This design was run with a modified .lib file in place of the original IHP SG13G2 PDK's. Gate delays, capacitances and power were changed (see the excerpt below), so these are not the results of the original IHP SG13G2. The PDK's .lef, .gds and wire RC files are unchanged.

**config.mk**
```make
export PLATFORM = ihp-sg13g2
export DESIGN_NAME = lvdc_serial_alu
export DESIGN_NICKNAME = d
export VERILOG_FILES = /design/src/rtl/lvdc_alu_pkg.sv /design/src/rtl/lvdc_serial_adder.sv /design/src/rtl/lvdc_serial_alu.sv
export SDC_FILE = /design/constraint.sdc
export NUM_CORES = 1
export LEC_CHECK = 0
export BUFFER_PORTS_ARGS = -buffer_cell sg13g2_buf_2
export CORE_AREA = 20 20 83 86
export CTS_BUF_LIST = sg13g2_buf_4
export CTS_CLUSTER_DIAMETER = 200
export CTS_CLUSTER_SIZE = 4
export DETAILED_ROUTE_END_ITERATION = 8
export DIE_AREA = 0 0 103 106
export GPL_TIMING_DRIVEN = 0
export LIB_FILES = /design/modified/sg13g2_stdcell_typ_1p20V_25C.lib
export MAX_ROUTING_LAYER = Metal4
export PLACE_DENSITY = 0.68
export SYNTH_ARGS = -nofsm -noshare
export SYNTH_HDL_FRONTEND = slang
export SYNTH_SLANG_ARGS = --single-unit
```
**constraint.sdc**
```tcl
create_clock -name clk -period 3.65 [get_ports clk]
set_input_delay 0.365 -clock clk [delete_from_list [all_inputs] [get_ports clk]]
set_output_delay 0.365 -clock clk [all_outputs]
set_load 0.005 [all_outputs]
```
**src/rtl/lvdc_alu_pkg.sv**
```systemverilog
// rtl/lvdc_alu_pkg.sv - op/state encodings and per-op carry preset for the serial ALU
package lvdc_alu_pkg;

    typedef enum logic [2:0] {
        OP_ADD  = 3'b000,
        OP_SUB  = 3'b001,
        OP_RSU  = 3'b010,
        OP_AND  = 3'b011,
        OP_XOR  = 3'b100,
        OP_CLA  = 3'b101,
        OP_RES6 = 3'b110,
        OP_RES7 = 3'b111
    } alu_op_e;

    typedef enum logic [1:0] {
        ST_IDLE = 2'd0,
        ST_RUN  = 2'd1,
        ST_DONE = 2'd2
    } alu_state_e;

    // Subtraction is two's complement: the inverted operand needs a +1 via carry-in.
    function automatic logic carry_preset(input alu_op_e op);
        return (op == OP_SUB) || (op == OP_RSU);
    endfunction

    function automatic logic is_arith(input alu_op_e op);
        return (op == OP_ADD) || (op == OP_SUB) || (op == OP_RSU);
    endfunction

endpackage

```
**src/rtl/lvdc_serial_adder.sv**
```systemverilog
// rtl/lvdc_serial_adder.sv - bit-serial full adder with carry flop, input inversion and overflow tap
module lvdc_serial_adder #(
    parameter bit OVF_EN = 1'b0
) (
    input  logic clk,
    input  logic rstn,
    input  logic i_load,
    input  logic i_load_val,
    input  logic i_en,
    input  logic i_a,
    input  logic i_b,
    input  logic i_inv_a,
    input  logic i_inv_b,
    output logic o_sum,
    output logic o_ovf_tap
);

    logic r_carry;
    logic w_a;
    logic w_b;
    logic w_cout;

    assign w_a    = i_a ^ i_inv_a;
    assign w_b    = i_b ^ i_inv_b;
    assign o_sum  = w_a ^ w_b ^ r_carry;
    assign w_cout = (w_a & w_b) | (w_a & r_carry) | (w_b & r_carry);

    always_ff @(posedge clk or negedge rstn) begin
        if (!rstn) begin
            r_carry <= 1'b0;
        end else if (i_load) begin
            r_carry <= i_load_val;
        end else if (i_en) begin
            r_carry <= w_cout;
        end
    end

    // Meaningful only while the MSB is being consumed: carry-in XOR carry-out of that bit.
    generate
        if (OVF_EN) begin : g_ovf
            assign o_ovf_tap = r_carry ^ w_cout;
        end else begin : g_no_ovf
            assign o_ovf_tap = 1'b0;
        end
    endgenerate

endmodule

```
**src/rtl/lvdc_serial_alu.sv**
```systemverilog
// rtl/lvdc_serial_alu.sv - bit-serial ALU with word sequencer and end-of-word flags; LVDC_ALU_OVF_EN enables ovf
module lvdc_serial_alu
    import lvdc_alu_pkg::*;
#(
    parameter int WIDTH = 26
) (
    input  logic       clk,
    input  logic       rstn,
    input  logic       start,
    input  logic [2:0] op,
    input  logic       bit_en,
    input  logic       abit,
    input  logic       mbit,
    output logic       rbit,
    output logic       rvalid,
    output logic       busy,
    output logic       done,
    output logic       zero,
    output logic       sign,
    output logic       ovf
);

`ifdef LVDC_ALU_OVF_EN
    localparam bit OVF_EN = 1'b1;
`else
    localparam bit OVF_EN = 1'b0;
`endif

    localparam int             CW   = $clog2(WIDTH);
    localparam logic [CW-1:0]  LAST = CW'(WIDTH - 1);

    alu_state_e    r_state;
    alu_op_e       r_op;
    logic [CW-1:0] r_cnt;
    logic          r_zacc;
    logic          r_rbit;
    logic          r_rvalid;
    logic          r_busy;
    logic          r_done;
    logic          r_zero;
    logic          r_sign;
    logic          r_ovf;

    logic w_accept;
    logic w_step;
    logic w_sum;
    logic w_ovf_tap;
    logic w_res;

    assign w_accept = (r_state == ST_IDLE) && start;
    assign w_step   = (r_state == ST_RUN) && bit_en;

    lvdc_serial_adder #(
        .OVF_EN (OVF_EN)
    ) u_adder (
        .clk        (clk),
        .rstn       (rstn),
        .i_load     (w_accept),
        .i_load_val (carry_preset(alu_op_e'(op))),
        .i_en       (w_step),
        .i_a        (abit),
        .i_b        (mbit),
        .i_inv_a    (r_op == OP_RSU),
        .i_inv_b    (r_op == OP_SUB),
        .o_sum      (w_sum),
        .o_ovf_tap  (w_ovf_tap)
    );

    always_comb begin
        w_res = mbit;
        case (r_op)
            OP_ADD, OP_SUB, OP_RSU: w_res = w_sum;
            OP_AND:                 w_res = abit & mbit;
            OP_XOR:                 w_res = abit ^ mbit;
            default:                w_res = mbit;
        endcase
    end

    always_ff @(posedge clk or negedge rstn) begin
        if (!rstn) begin
            r_state  <= ST_IDLE;
            r_op     <= OP_ADD;
            r_cnt    <= '0;
            r_zacc   <= 1'b0;
            r_rbit   <= 1'b0;
            r_rvalid <= 1'b0;
            r_busy   <= 1'b0;
            r_done   <= 1'b0;
            r_zero   <= 1'b0;
            r_sign   <= 1'b0;
            r_ovf    <= 1'b0;
        end else begin
            r_rvalid <= 1'b0;
            r_done   <= 1'b0;
            case (r_state)
                ST_IDLE: begin
                    if (start) begin
                        r_state <= ST_RUN;
                        r_op    <= alu_op_e'(op);
                        r_cnt   <= '0;
                        r_zacc  <= 1'b1;
                        r_busy  <= 1'b1;
                        r_zero  <= 1'b0;
                        r_sign  <= 1'b0;
                        r_ovf   <= 1'b0;
                    end
                end
                ST_RUN: begin
                    if (bit_en) begin
                        r_rbit   <= w_res;
                        r_rvalid <= 1'b1;
                        if (w_res) begin
                            r_zacc <= 1'b0;
                        end
                        // Flags are taken from the live MSB, not the registered copy.
                        if (r_cnt == LAST) begin
                            r_state <= ST_DONE;
                            r_done  <= 1'b1;
                            r_zero  <= r_zacc & ~w_res;
                            r_sign  <= w_res;
                            r_ovf   <= is_arith(r_op) & w_ovf_tap;
                        end else begin
                            r_cnt <= r_cnt + 1'b1;
                        end
                    end
                end
                ST_DONE: begin
                    r_state <= ST_IDLE;
                    r_busy  <= 1'b0;
                end
                default: begin
                    r_state <= ST_IDLE;
                    r_busy  <= 1'b0;
                end
            endcase
        end
    end

    assign rbit   = r_rbit;
    assign rvalid = r_rvalid;
    assign busy   = r_busy;
    assign done   = r_done;
    assign zero   = r_zero;
    assign sign   = r_sign;
    assign ovf    = r_ovf;

endmodule

```
**ihp-sg13g2_excerpts/config.mk**
```make
# From ihp-sg13g2/config.mk (excerpt)
# A value set with ?= is a default, which the design's own settings replace.
export DONT_USE_CELLS += \
sg13g2_lgcp_1 \
sg13g2_sighold \
sg13g2_slgcp_1 \
sg13g2_dfrbp_2
export IO_PLACER_V ?= Metal2
export IO_PLACER_H ?= Metal3
export MIN_ROUTING_LAYER    ?= Metal2
export MAX_ROUTING_LAYER    ?= Metal5
```
**ihp-sg13g2_excerpts/tech.lef**
```lef
# From ihp-sg13g2/lef/sg13g2_tech.lef (excerpt)
LAYER Metal1
  TYPE ROUTING ;
  DIRECTION HORIZONTAL ;
  PITCH 0.42 ;
  WIDTH 0.16 ;
END Metal1
LAYER Metal2
  TYPE ROUTING ;
  DIRECTION VERTICAL ;
  PITCH 0.48 ;
  WIDTH 0.20 ;
END Metal2
LAYER Metal3
  TYPE ROUTING ;
  DIRECTION HORIZONTAL ;
  PITCH 0.42 ;
  WIDTH 0.20 ;
END Metal3
LAYER Metal4
  TYPE ROUTING ;
  DIRECTION VERTICAL ;
  PITCH 0.48 ;
  WIDTH 0.20 ;
END Metal4
LAYER Metal5
  TYPE ROUTING ;
  DIRECTION HORIZONTAL ;
  PITCH 0.42 ;
  WIDTH 0.20 ;
END Metal5
# From ihp-sg13g2/lef/sg13g2_stdcell.lef (excerpt)
SITE CoreSite
  CLASS CORE ;
  SIZE 0.48 BY 3.78 ;
END CoreSite
```
**ihp-sg13g2_excerpts/setRC.tcl**
```tcl
# From ihp-sg13g2/setRC.tcl (excerpt)
# Resistance in kohm and capacitance in pF, per um of wire. Final timing uses extracted values instead.
set_layer_rc -layer Metal2 -resistance 2.53519E-03 -capacitance 1.69121E-04
set_layer_rc -layer Metal3 -resistance 1.54329E-03 -capacitance 1.82832E-04
set_layer_rc -layer Metal4 -resistance 6.31424E-04 -capacitance 1.66454E-04
set_layer_rc -layer Metal5 -resistance 6.84051E-04 -capacitance 8.57431E-05
set_wire_rc -signal -resistance 2.07259E-03 -capacitance 1.73072E-04
set_wire_rc -clock -resistance 2.48603E-03 -capacitance 1.44812E-04
```
**ihp-sg13g2_excerpts/modified/cells.lib**
```liberty
/* modified .lib (not the original values) */
/* Excerpt of the modified library that the flow read. Cells: for some kinds of gate, the type with
   the most total area after synthesis. It also covers part of the worst setup path after layout.
   Delay tables are given for some arcs of that path, cut to the rows and columns near its slews and
   loads. Where several tables fit an arc's edges, the slowest sets its delay; tables that set no
   delay on this path are left out. The other tables are samples, cut to their first index points.
   Everything else is left out. */
/* /design/modified/sg13g2_stdcell_typ_1p20V_25C.lib (modified) */
library (sg13g2_stdcell_typ_1p20V_25C) {
  delay_model : table_lookup;
  capacitive_load_unit (1,pf);
  leakage_power_unit : "1pW";
  time_unit : "1ns";
  voltage_unit : "1V";
  input_threshold_pct_fall : 50;
  input_threshold_pct_rise : 50;
  nom_voltage : 1.2;
  output_threshold_pct_fall : 50;
  output_threshold_pct_rise : 50;
  slew_lower_threshold_pct_fall : 20;
  slew_lower_threshold_pct_rise : 20;
  slew_upper_threshold_pct_fall : 80;
  slew_upper_threshold_pct_rise : 80;
  power_lut_template (POWER_7x7ds1) {
    variable_1 : input_transition_time;
    variable_2 : total_output_net_capacitance;
  }
  lu_table_template (TIMING_DELAY_7x7ds1) {
    variable_1 : input_net_transition;
    variable_2 : total_output_net_capacitance;
  }
  power_lut_template (passive_POWER_7x1ds1) {
    variable_1 : input_transition_time;
  }
  cell (sg13g2_a21oi_1) {
    area : 9.072;
    cell_leakage_power : 132.793;
    pin (Y) {
      direction : "output";
      function : "!((A1*A2)+B1)";
      timing () {
        related_pin : "A2";
        timing_sense : negative_unate;
        timing_type : combinational;
        cell_fall (TIMING_DELAY_7x7ds1) {
          index_1 ("0.0966, 0.174");
          index_2 ("0.001, 0.0234");
          values ( \
            "0.110964, 0.268642", \
            "0.139928, 0.318122" \
          );
        }
      }
    }
    pin (A1) {
      direction : "input";
      capacitance : 0.00415921;
    }
    pin (A2) {
      direction : "input";
      capacitance : 0.0042083;
    }
    pin (B1) {
      direction : "input";
      capacitance : 0.00397204;
    }
  }
  cell (sg13g2_a22oi_1) {
    area : 10.8486;
    pin (Y) {
      direction : "output";
      function : "!((A1*A2)+(B1*B2))";
      timing () {
        related_pin : "A2";
        timing_sense : negative_unate;
        timing_type : combinational;
        when : "(A1 * B1)";
        cell_rise (TIMING_DELAY_7x7ds1) {
          index_1 ("0.0966, 0.174");
          index_2 ("0.001, 0.0234");
          values ( \
            "0.139899, 0.345705", \
            "0.168676, 0.389091" \
          );
        }
      }
    }
    pin (A1) {
      direction : "input";
      capacitance : 0.00428298;
    }
    pin (A2) {
      direction : "input";
      capacitance : 0.00427205;
    }
    pin (B1) {
      direction : "input";
      capacitance : 0.00419226;
    }
    pin (B2) {
      direction : "input";
      capacitance : 0.00416124;
    }
  }
  cell (sg13g2_and3_1) {
    area : 12.7008;
    cell_leakage_power : 341.722;
    pin (X) {
      direction : "output";
      function : "(A*B*C)";
      timing () {
        related_pin : "A";
        timing_sense : positive_unate;
        timing_type : combinational;
        cell_rise (TIMING_DELAY_7x7ds1) {
          index_1 ("0.0186, 0.0966");
          index_2 ("0.001, 0.0234");
          values ( \
            "0.115073, 0.21185", \
            "0.155776, 0.253207" \
          );
        }
      }
    }
    pin (A) {
      direction : "input";
      capacitance : 0.00284001;
    }
    pin (B) {
      direction : "input";
      capacitance : 0.00281614;
    }
    pin (C) {
      direction : "input";
      capacitance : 0.00282518;
    }
  }
  cell (sg13g2_buf_8) {
    area : 23.5872;
    cell_leakage_power : 1073.67;
    pin (X) {
      direction : "output";
      function : "A";
      timing () {
        related_pin : "A";
        timing_sense : positive_unate;
        timing_type : combinational;
        cell_rise (TIMING_DELAY_7x7ds1) {
          index_1 ("0.0186, 0.0966");
          index_2 ("0.001, 0.1872, 0.312");
          values ( \
            "0.0977732, 0.225244, 0.302011", \
            "0.163937, 0.293466, 0.369973" \
          );
        }
      }
    }
    pin (A) {
      direction : "input";
      capacitance : 0.00985065;
    }
  }
  cell (sg13g2_dfrbpq_1) {
    area : 48.9888;
    cell_leakage_power : 643.25;
    pin (Q) {
      direction : "output";
      function : "IQ";
      timing () {
        related_pin : "CLK";
        timing_sense : non_unate;
        timing_type : rising_edge;
        cell_rise (TIMING_DELAY_7x7ds1) {
          index_1 ("0.0186, 0.0966, 0.174");
          index_2 ("0.001, 0.0234");
          values ( \
            "0.171943, 0.243712", \
            "0.213271, 0.285672", \
            "0.241507, 0.313775" \
          );
        }
      }
    }
    pin (CLK) {
      direction : "input";
      capacitance : 0.00335131;
      internal_power () {
        rise_power (passive_POWER_7x1ds1) {
          index_1 ("0.0186, 0.0966, 0.174");
          values ( \
            "0.00740136, 0.00714254, 0.00716022" \
          );
        }
      }
    }
    pin (D) {
      direction : "input";
      capacitance : 0.00171774;
    }
    pin (RESET_B) {
      direction : "input";
      capacitance : 0.00615486;
    }
    ff (IQ,IQN) {
      clear : "RESET_B'";
      clocked_on : "CLK";
      next_state : "D";
    }
  }
  cell (sg13g2_inv_1) {
    area : 5.4432;
    cell_leakage_power : 71.1936;
    pin (Y) {
      direction : "output";
      function : "!(A)";
      timing () {
        related_pin : "A";
        timing_sense : negative_unate;
        timing_type : combinational;
        cell_rise (TIMING_DELAY_7x7ds1) {
          index_1 ("0.0186, 0.0966, 0.174");
          index_2 ("0.001, 0.0234, 0.039");
          values ( \
            "0.0298188, 0.123101, 0.185799", \
            "0.0577584, 0.1847, 0.249896", \
            "0.071716, 0.233493, 0.306294" \
          );
        }
      }
    }
    pin (A) {
      direction : "input";
      capacitance : 0.00364166;
    }
  }
  cell (sg13g2_mux2_1) {
    area : 18.144;
    cell_leakage_power : 586.287;
    pin (X) {
      direction : "output";
      function : "(!S*A0)+(S*A1)";
      timing () {
        related_pin : "A0";
        timing_sense : positive_unate;
        timing_type : combinational;
        cell_rise (TIMING_DELAY_7x7ds1) {
          index_1 ("0.0186, 0.0966");
          index_2 ("0.001, 0.0234, 0.039");
          values ( \
            "0.0894269, 0.169364, 0.21961", \
            "0.129626, 0.209939, 0.260294" \
          );
        }
      }
    }
    pin (A0) {
      direction : "input";
      capacitance : 0.00322544;
    }
    pin (A1) {
      direction : "input";
      capacitance : 0.00334615;
    }
    pin (S) {
      direction : "input";
      capacitance : 0.00585836;
    }
  }
  cell (sg13g2_nand3_1) {
    area : 9.072;
    cell_leakage_power : 175.241;
    pin (Y) {
      direction : "output";
      function : "!(A*B*C)";
      timing () {
        related_pin : "C";
        timing_sense : negative_unate;
        timing_type : combinational;
        cell_fall (TIMING_DELAY_7x7ds1) {
          index_1 ("0.0186, 0.0966");
          index_2 ("0.001, 0.0234");
          values ( \
            "0.0634377, 0.213689", \
            "0.0920111, 0.248377" \
          );
        }
      }
      internal_power () {
        related_pin : "C";
        rise_power (POWER_7x7ds1) {
          index_1 ("0.0186, 0.0966");
          index_2 ("0.001, 0.0234, 0.039");
          values ( \
            "0.00209553, 0.00210615, 0.00207085", \
            "0.00190636, 0.00201109, 0.00200592" \
          );
        }
      }
    }
    pin (A) {
      direction : "input";
      capacitance : 0.00331174;
    }
    pin (B) {
      direction : "input";
      capacitance : 0.00346091;
    }
    pin (C) {
      direction : "input";
      capacitance : 0.00342605;
    }
  }
  cell (sg13g2_nor2_1) {
    area : 7.2576;
    cell_leakage_power : 105.313;
    pin (Y) {
      direction : "output";
      function : "!(A+B)";
    }
    pin (A) {
      direction : "input";
      capacitance : 0.00374004;
    }
    pin (B) {
      direction : "input";
      capacitance : 0.00359044;
    }
  }
  cell (sg13g2_nor2b_2) {
    area : 12.7008;
    pin (Y) {
      direction : "output";
      function : "!(A+!B_N)";
      timing () {
        related_pin : "B_N";
        timing_sense : positive_unate;
        timing_type : combinational;
        cell_rise (TIMING_DELAY_7x7ds1) {
          index_1 ("0.174, 0.3294");
          index_2 ("0.001, 0.0468");
          values ( \
            "0.239693, 0.470101", \
            "0.302334, 0.535444" \
          );
        }
      }
    }
    pin (A) {
      direction : "input";
      capacitance : 0.00697613;
    }
    pin (B_N) {
      direction : "input";
      capacitance : 0.00329698;
    }
  }
  cell (sg13g2_o21ai_1) {
    area : 9.072;
    cell_leakage_power : 135.505;
    pin (Y) {
      direction : "output";
      function : "!((A1+A2)*B1)";
      timing () {
        related_pin : "A1";
        timing_sense : negative_unate;
        timing_type : combinational;
        cell_rise (TIMING_DELAY_7x7ds1) {
          index_1 ("0.0186, 0.0966");
          index_2 ("0.001, 0.0234, 0.039");
          values ( \
            "0.0668415, 0.223627, 0.330984", \
            "0.0953483, 0.256032, 0.363672" \
          );
        }
      }
      internal_power () {
        related_pin : "B1";
        rise_power (POWER_7x7ds1) {
          index_1 ("0.0186, 0.0966");
          index_2 ("0.001, 0.0234, 0.039");
          values ( \
            "0.00122556, 0.00159721, 0.00159169", \
            "0.00111457, 0.0014264, 0.00145461" \
          );
        }
      }
    }
    pin (A1) {
      direction : "input";
      capacitance : 0.00313554;
    }
    pin (A2) {
      direction : "input";
      capacitance : 0.00310676;
    }
    pin (B1) {
      direction : "input";
      capacitance : 0.00298496;
    }
  }
  cell (sg13g2_or4_1) {
    area : 14.5152;
    cell_leakage_power : 172.512;
    pin (X) {
      direction : "output";
      function : "(A+B+C+D)";
      timing () {
        related_pin : "B";
        timing_sense : positive_unate;
        timing_type : combinational;
        cell_rise (TIMING_DELAY_7x7ds1) {
          index_1 ("0.0966, 0.174, 0.3294, 0.6408");
          index_2 ("0.001, 0.0234");
          values ( \
            "0.141642, 0.231536", \
            "0.178763, 0.270216", \
            "0.232771, 0.327651", \
            "0.309463, 0.413133" \
          );
        }
      }
    }
    pin (A) {
      direction : "input";
      capacitance : 0.00318306;
    }
    pin (B) {
      direction : "input";
      capacitance : 0.00307149;
    }
    pin (C) {
      direction : "input";
      capacitance : 0.0030312;
    }
    pin (D) {
      direction : "input";
      capacitance : 0.00293022;
    }
  }
  cell (sg13g2_tielo) {
    area : 7.2576;
    cell_leakage_power : 100.656;
    pin (L_LO) {
      direction : "output";
      function : "0";
    }
  }
  cell (sg13g2_xor2_1) {
    area : 14.5152;
    cell_leakage_power : 319.733;
    pin (X) {
      direction : "output";
      function : "(A^B)";
      timing () {
        related_pin : "A";
        timing_sense : non_unate;
        timing_type : combinational;
        cell_rise (TIMING_DELAY_7x7ds1) {
          index_1 ("0.0186, 0.0966, 0.174");
          index_2 ("0.001, 0.0234, 0.039");
          values ( \
            "0.0722332, 0.23452, 0.345671", \
            "0.107428, 0.275233, 0.386745", \
            "0.128965, 0.309505, 0.42195" \
          );
        }
      }
    }
    pin (A) {
      direction : "input";
      capacitance : 0.00551546;
    }
    pin (B) {
      direction : "input";
      capacitance : 0.00493019;
    }
  }
}
```
The following results are with the modified .lib, not the original.
# == After elaboration in Yosys (flattened, before gate mapping) ==
# Index checks and enable logic that the tools add are counted.
# totals
regBits,19
out_inout_bits,7
# op_classes
add_sub_neg,1
n_bitwise,14
reduce_logical,15
n_mux,31
n_eq_ne,13
# op_table
operator,n
$mux W1,17
$mux W5,3
$reduce_and A4 Y1,3
$pmux W1 S2,5
$pmux W5 S2,1
$eq A3 B2 Y1 const B,3
$ne A2 B2 Y1 const B,4
$eq A3 B1 Y1 const B,2
$mux W2,3
$reduce_and A2 Y1,3
$add A5 B1 Y5 const B,1
$and A1 B1 Y1,5
$eq A5 B5 Y1 const B,1
$xor A1 B1 Y1,5
$pmux W2 S2,1
$reduce_bool A2 Y1,2
$eq A3 B3 Y1 const B,1
$logic_not A3 Y1,1
$pmux W1 S3,1
$reduce_and A3 Y1,1
$reduce_or A3 Y1,1
$eq A2 B1 Y1 const B,1
$logic_and A1 B1 Y1,2
$logic_not A2 Y1,1
other kinds (4),6

# == Logic depth before layout (Yosys ltp) ==
# logic_depth
depth_word,10
mapped_depth,6
mapped_depth_nobuf,5

# == By module ==
# Synthesis repeated with hierarchy kept, for this count alone.
# hier_totals
cells_unflattened,102
hier_area_um2,1741.8
# by_module_without_submodules
module,cells_per_inst,instances,area_per_inst_um2
lvdc_serial_alu,88,1,1560.3
lvdc_serial_adder,14,1,181.4

# == Least setup slack after synthesis ==
# Ideal clock, no wire load.
# synth_path
path_type,input to register
from,input port bit_en
to,register r_zero (netlist: zero)
required_ns,3.516
arrival_ns,1.395
n_path_buf,1
setup_ns,0.134
cell_stages,6
setup_slack_ns,2.122
path_cell_list,nand3b_1 or4_1 buf_4 or2_1 or4_1 nand3_1
# synth_between
elab_chain_len,2
# synth_lines
item,line_no,source
"start, declared",lvdc_serial_alu.sv:11,"input logic bit_en,"
$ne A2 B2 Y1 (no line),n/a,
$reduce_and A4 Y1 (no line),n/a,
"end signal, assigned",lvdc_serial_alu.sv:119,r_zero <= r_zacc & ~w_res;
"end, declared",lvdc_serial_alu.sv:40,logic r_zero;
# No other way between the ends.
# A chain may end at the register's enable or synchronous reset.

# == Final worst setup path ==
# layout_path
from,register u_adder.r_carry
to,register r_zero (netlist: zero)
# layout_between
elab_chain_len,7
# layout_lines
item,line_no,source
"start, declared",lvdc_serial_adder.sv:18,logic r_carry;
"start signal, assigned",lvdc_serial_adder.sv:32,r_carry <= i_load_val;
"start signal, assigned",lvdc_serial_adder.sv:34,r_carry <= w_cout;
$xor A1 B1 Y1,lvdc_serial_adder.sv:25,assign o_sum = w_a ^ w_b ^ r_carry;
$pmux W1 S3,lvdc_serial_alu.sv:71,case (r_op)
$not A1 Y1,lvdc_serial_alu.sv:119,
$and A1 B1 Y1,lvdc_serial_alu.sv:119,
$mux W1,lvdc_serial_alu.sv:116,if (r_cnt == LAST) begin
$mux W1,lvdc_serial_alu.sv:109,if (bit_en) begin
$pmux W1 S2,lvdc_serial_alu.sv:95,case (r_state)
# No other way between the ends. The select of a mux whose other input is x is not followed.

# == Cells and area after synthesis, for the excerpt's cell types ==
# synth_cells_by_type
cell,n,total_area_um2
dfrbpq_1,18,881.8
nand3_1,11,99.8
o21ai_1,9,81.6
xor2_1,5,72.6
nor2_1,9,65.3
a21oi_1,7,63.5
inv_1,8,43.5
or4_1,3,43.5
mux2_1,2,36.3
buf_8,1,23.6
a22oi_1,2,21.7
and3_1,1,12.7
nor2b_2,1,12.7
tielo,1,7.3
types not in the excerpt (12),33,333.8
all cells,111,1799.8

# == Cell delays on the worst setup path of the routed design ==
# With extracted wires. A load is pins plus wire; the timer also models wire resistance, so a delay can differ from the table's value at that load.
# layout_launch
path_type,register to register
launch_clk_at_ns,0.3564
# layout_arcs
cell,arc,edges,input_wire_delay_ns,in_slew_ns,load_cap_pF,cell_delay_ns,t_out_ns
dfrbpq_1,CLK to Q,rise to rise,0.0000,0.0725,0.0104,0.2308,0.5872
buf_8,A to X,rise to rise,0.0000,0.0568,0.0076,0.1348,0.7220
buf_1,A to X,rise to rise,0.0000,0.0339,0.0386,0.2876,1.0097
nor2b_2,B_N to Y,rise to rise,0.0003,0.2842,0.0147,0.3537,1.3637
a21oi_1,A2 to Y,rise to fall,0.0001,0.1551,0.0062,0.1727,1.5365
a22oi_1,A2 to Y,fall to rise,0.0000,0.1238,0.0156,0.2878,1.8244
or4_1,B to X,rise to rise,0.0003,0.2592,0.0047,0.2237,2.0484
nand3_1,C to Y,rise to fall,0.0000,0.0494,0.0040,0.0953,2.1438
# layout_path_end
arrival_ns,2.1438
required_ns,3.8738
setup_slack_ns,1.7300

The following results are with the modified .lib, not the original.
==> impl_results.md <==
- Outcome: finished clean
- Io pins: 16
- Register area share after synthesis: 0.490
- Skew-Pair Late Insertion Delay: between 300 and 400 ps
- Cells after Synth: 111
- CTS tree: built
- PortBufs: 14
- P per Cell Area: between 200 and 300 nW/um^2
- Mapped Avg Cell Area: approximately 16 sq um
- DIE AREA: between 10,000 and 15,000 sq um
- Final min period: about 1900 ps
- H-tree Lvls: 2
- Hold Buf Count CTS: 0
- Startpoint types: flip-flop
- TritonCTS buffer count: 5
- CP endpoint kind: flip-flop
- Fmax: roughly 520 MHz
- All-layer global routing usage: 0.0551
- Seq cells post-synth: 18
- Worst Hold Class: in2reg
- Wirelength, routed: ~2800 microns
- First-pass GRT wire length: around 4600 microns
- Post-DP HPWL: 2190 microns
- DRC errors left: 0
- Number of gates resized after cts: 0
- Flop-to-flop setup slack: 1730 ps
- GRT Residual Overflow: 0
- FP Rows: 16
- Clock power frac: 0.148
- Fin Clk Skew: ~7.1 ps
- Crit-path max FO: 8
- Actual slew at the worst max-slew pin: 433 ps
- Final setup vio count: 0
- Number of global-route vias before repair: between 800 and 900
- Slew margin rel.: 0.827
- First DRT Iteration DRCs: 33
- Final Cell Area: a little over 2000 sq um
- Reg area: just under 900 sq um
- Syn. warnings: 1
- Most frequent cells in the layout: dfrbpq_1 (18), buf_2 (14), nand3_1 (11), inv_1 (10)
- Yosys cell types: 26
- Setup TNS: 0 ps
- Via count: approximately 770
- Core Box Area: ~3800 sq um
- Critical Path RT: 3870 ps
- Initial antenna violation count: 0
- Net Sw Frac: 0.357
- Hold_ws: 238 ps
- CTS Sinks: 18
- Drt first pass iters: 4
- Hold Vio Cnt, Final: 0
- WP data arrival: between 2000 and 2500 ps
- Pleak: 198 nW
- Area after DPL: 1960 sq um
- Mapped Nets: 120
- RSZ-0062 raised after global routing: no
- Combinational Power Share: 0.334
- Psw: between 0.00015 and 0.0002 W
- Nets: approximately 150
- Crit share post-route: 0.526
- Share of layout cells above drive strength 1: 0.175
- Max-slew violations: 0
- Max_cap viols: 0
- Postcts setup bufs: 0
- Clock Tree Buf Depth: 2
- Pint: 0.000356 W
- Power, Total: roughly 0.00055 W
- Synthesized area: 1800 sq um
- Clock-pin transition on the worst setup and hold timing paths: 70 ps
- Syn-to-layout area delta: 13.7%
- Number of nets still failing antenna checks after routing: 0
- Starting Density: 0.477
- Layout fillers: 216
- Max-fanout violation count: 0
- Inserted Diodes: 0
- Peak supply drop: between 0.002 and 0.003 V
- Routed len/inst: a little over 20 microns
- Share of power burned in registers: 0.519
- Via density: roughly 5.6
- Commonest non-fill, non-tap cell in the layout: dfrbpq_1
- Tapcell Cnt: 0
- Width of the chip: slightly above 100 microns
- Die Y: between 100 and 150 microns
- GPL Wtd Cong: ~0.6
- Largest net degree at the start of global routing: 9
- Root Driver: buf_4
- Critical path class: reg2reg
- Multi-input logic area: 822 sq um
final timing paths:
path,from,to,cells past startpoint
max in group asynchronous,rstn,done,3
min in group asynchronous,rstn,r_cnt[4],2
min reg2reg,sign,sign,2
max,u_adder.r_carry,zero,7
min,op[2],r_op[2],3
max reg2reg,u_adder.r_carry,zero,7
Yosys cell counts, drive strengths merged:
library cell / number / share of area
a21o: 1 / 0.0071
a21oi: 7 / 0.035
a22oi: 2 / 0.012
and3: 1 / 0.0071
buf: 3 / 0.025
dfrbpq: 18 / 0.49
inv: 8 / 0.024
mux2: 2 / 0.020
nand2: 8 / 0.032
nand2b: 6 / 0.030
nand3: 11 / 0.055
nand3b: 4 / 0.028
nor2: 10 / 0.042
nor2b: 5 / 0.027
o21ai: 9 / 0.045
or2: 2 / 0.011
or3: 2 / 0.014
or4: 3 / 0.024
tielo: 1 / 0.0040
xnor2: 3 / 0.024
xor2: 5 / 0.040
registers in the layout (all words and copies together) (netlist names):
signal	count
rbit	1
r_op	3
r_cnt	5
busy	1
sign	1
rvalid	1
r_state	2
u_adder.r_carry	1
done	1
zero	1
r_zacc	1
power by group through the flow:
stage	Sequential (W)	Combinational (W)	Clock (W)
after global placement	0.000290	0.000177	0
after CTS	0.000288	0.000186	0.0000851
after floorplan	0.000282	0.000142	0
after detailed placement	0.000291	0.000185	0
after global routing	0.000296	0.000209	0.0000936
final	0.000287	0.000185	0.0000817
area by class of cell:
cell class	count	area share
Sequential cell	18	0.431
Timing Repair Buffer	19	0.0798
Tie cell	1	0.00355
Multi-Input combinational cell	81	0.402
Clock inverter	2	0.00532
Buffer	3	0.0222
Inverter	8	0.0213
Clock buffer	5	0.0355
logic make-up (layout without fill, tap and decap cells):
logic type             count (synthesis)  count (layout)  share of synthesized area
AND/OR/NAND/NOR                       52              52                      0.272
AO/OA/AOI/OAI                         19              19                     0.0998
flip-flops                            18              18                      0.490
buffers and inverters                 11              37                     0.0494
XOR/XNOR                               8               8                     0.0645
multiplexers                           2               2                     0.0202
other                                  1               1                    0.00403
per-layer routing:
metal / wire length, microns / track usage / vias up / share of wire
Metal1: - / - / 439 / -
Metal5: 0 / - / - / 0
Metal4: 28 / 0 / 0 / 0.010
Metal2: 1520 / 0.100 / 318 / 0.55
Metal3: 1220 / 0.0622 / 8 / 0.44
stage by stage:
step | cells | setup slack [ps] | utilization
after global routing | 137 | 1560 | 0.542
after detailed placement | 130 | 1730 | 0.520
final | 137 | 1730 | 0.542
after global placement | 125 | 1900 | 0.511
after floorplan | 111 | 2120 | -
after CTS | 137 | 1710 | 0.542
worst max-delay path, cell delays in order, from the launching register on:
cell,delay (ps)
dfrbpq_1,230
buf_8,130
buf_1,290
nor2b_2,350
a21oi_1,170
a22oi_1,290
or4_1,220
nand3_1,100
No activity file was read; power rests on OpenSTA's default activity.
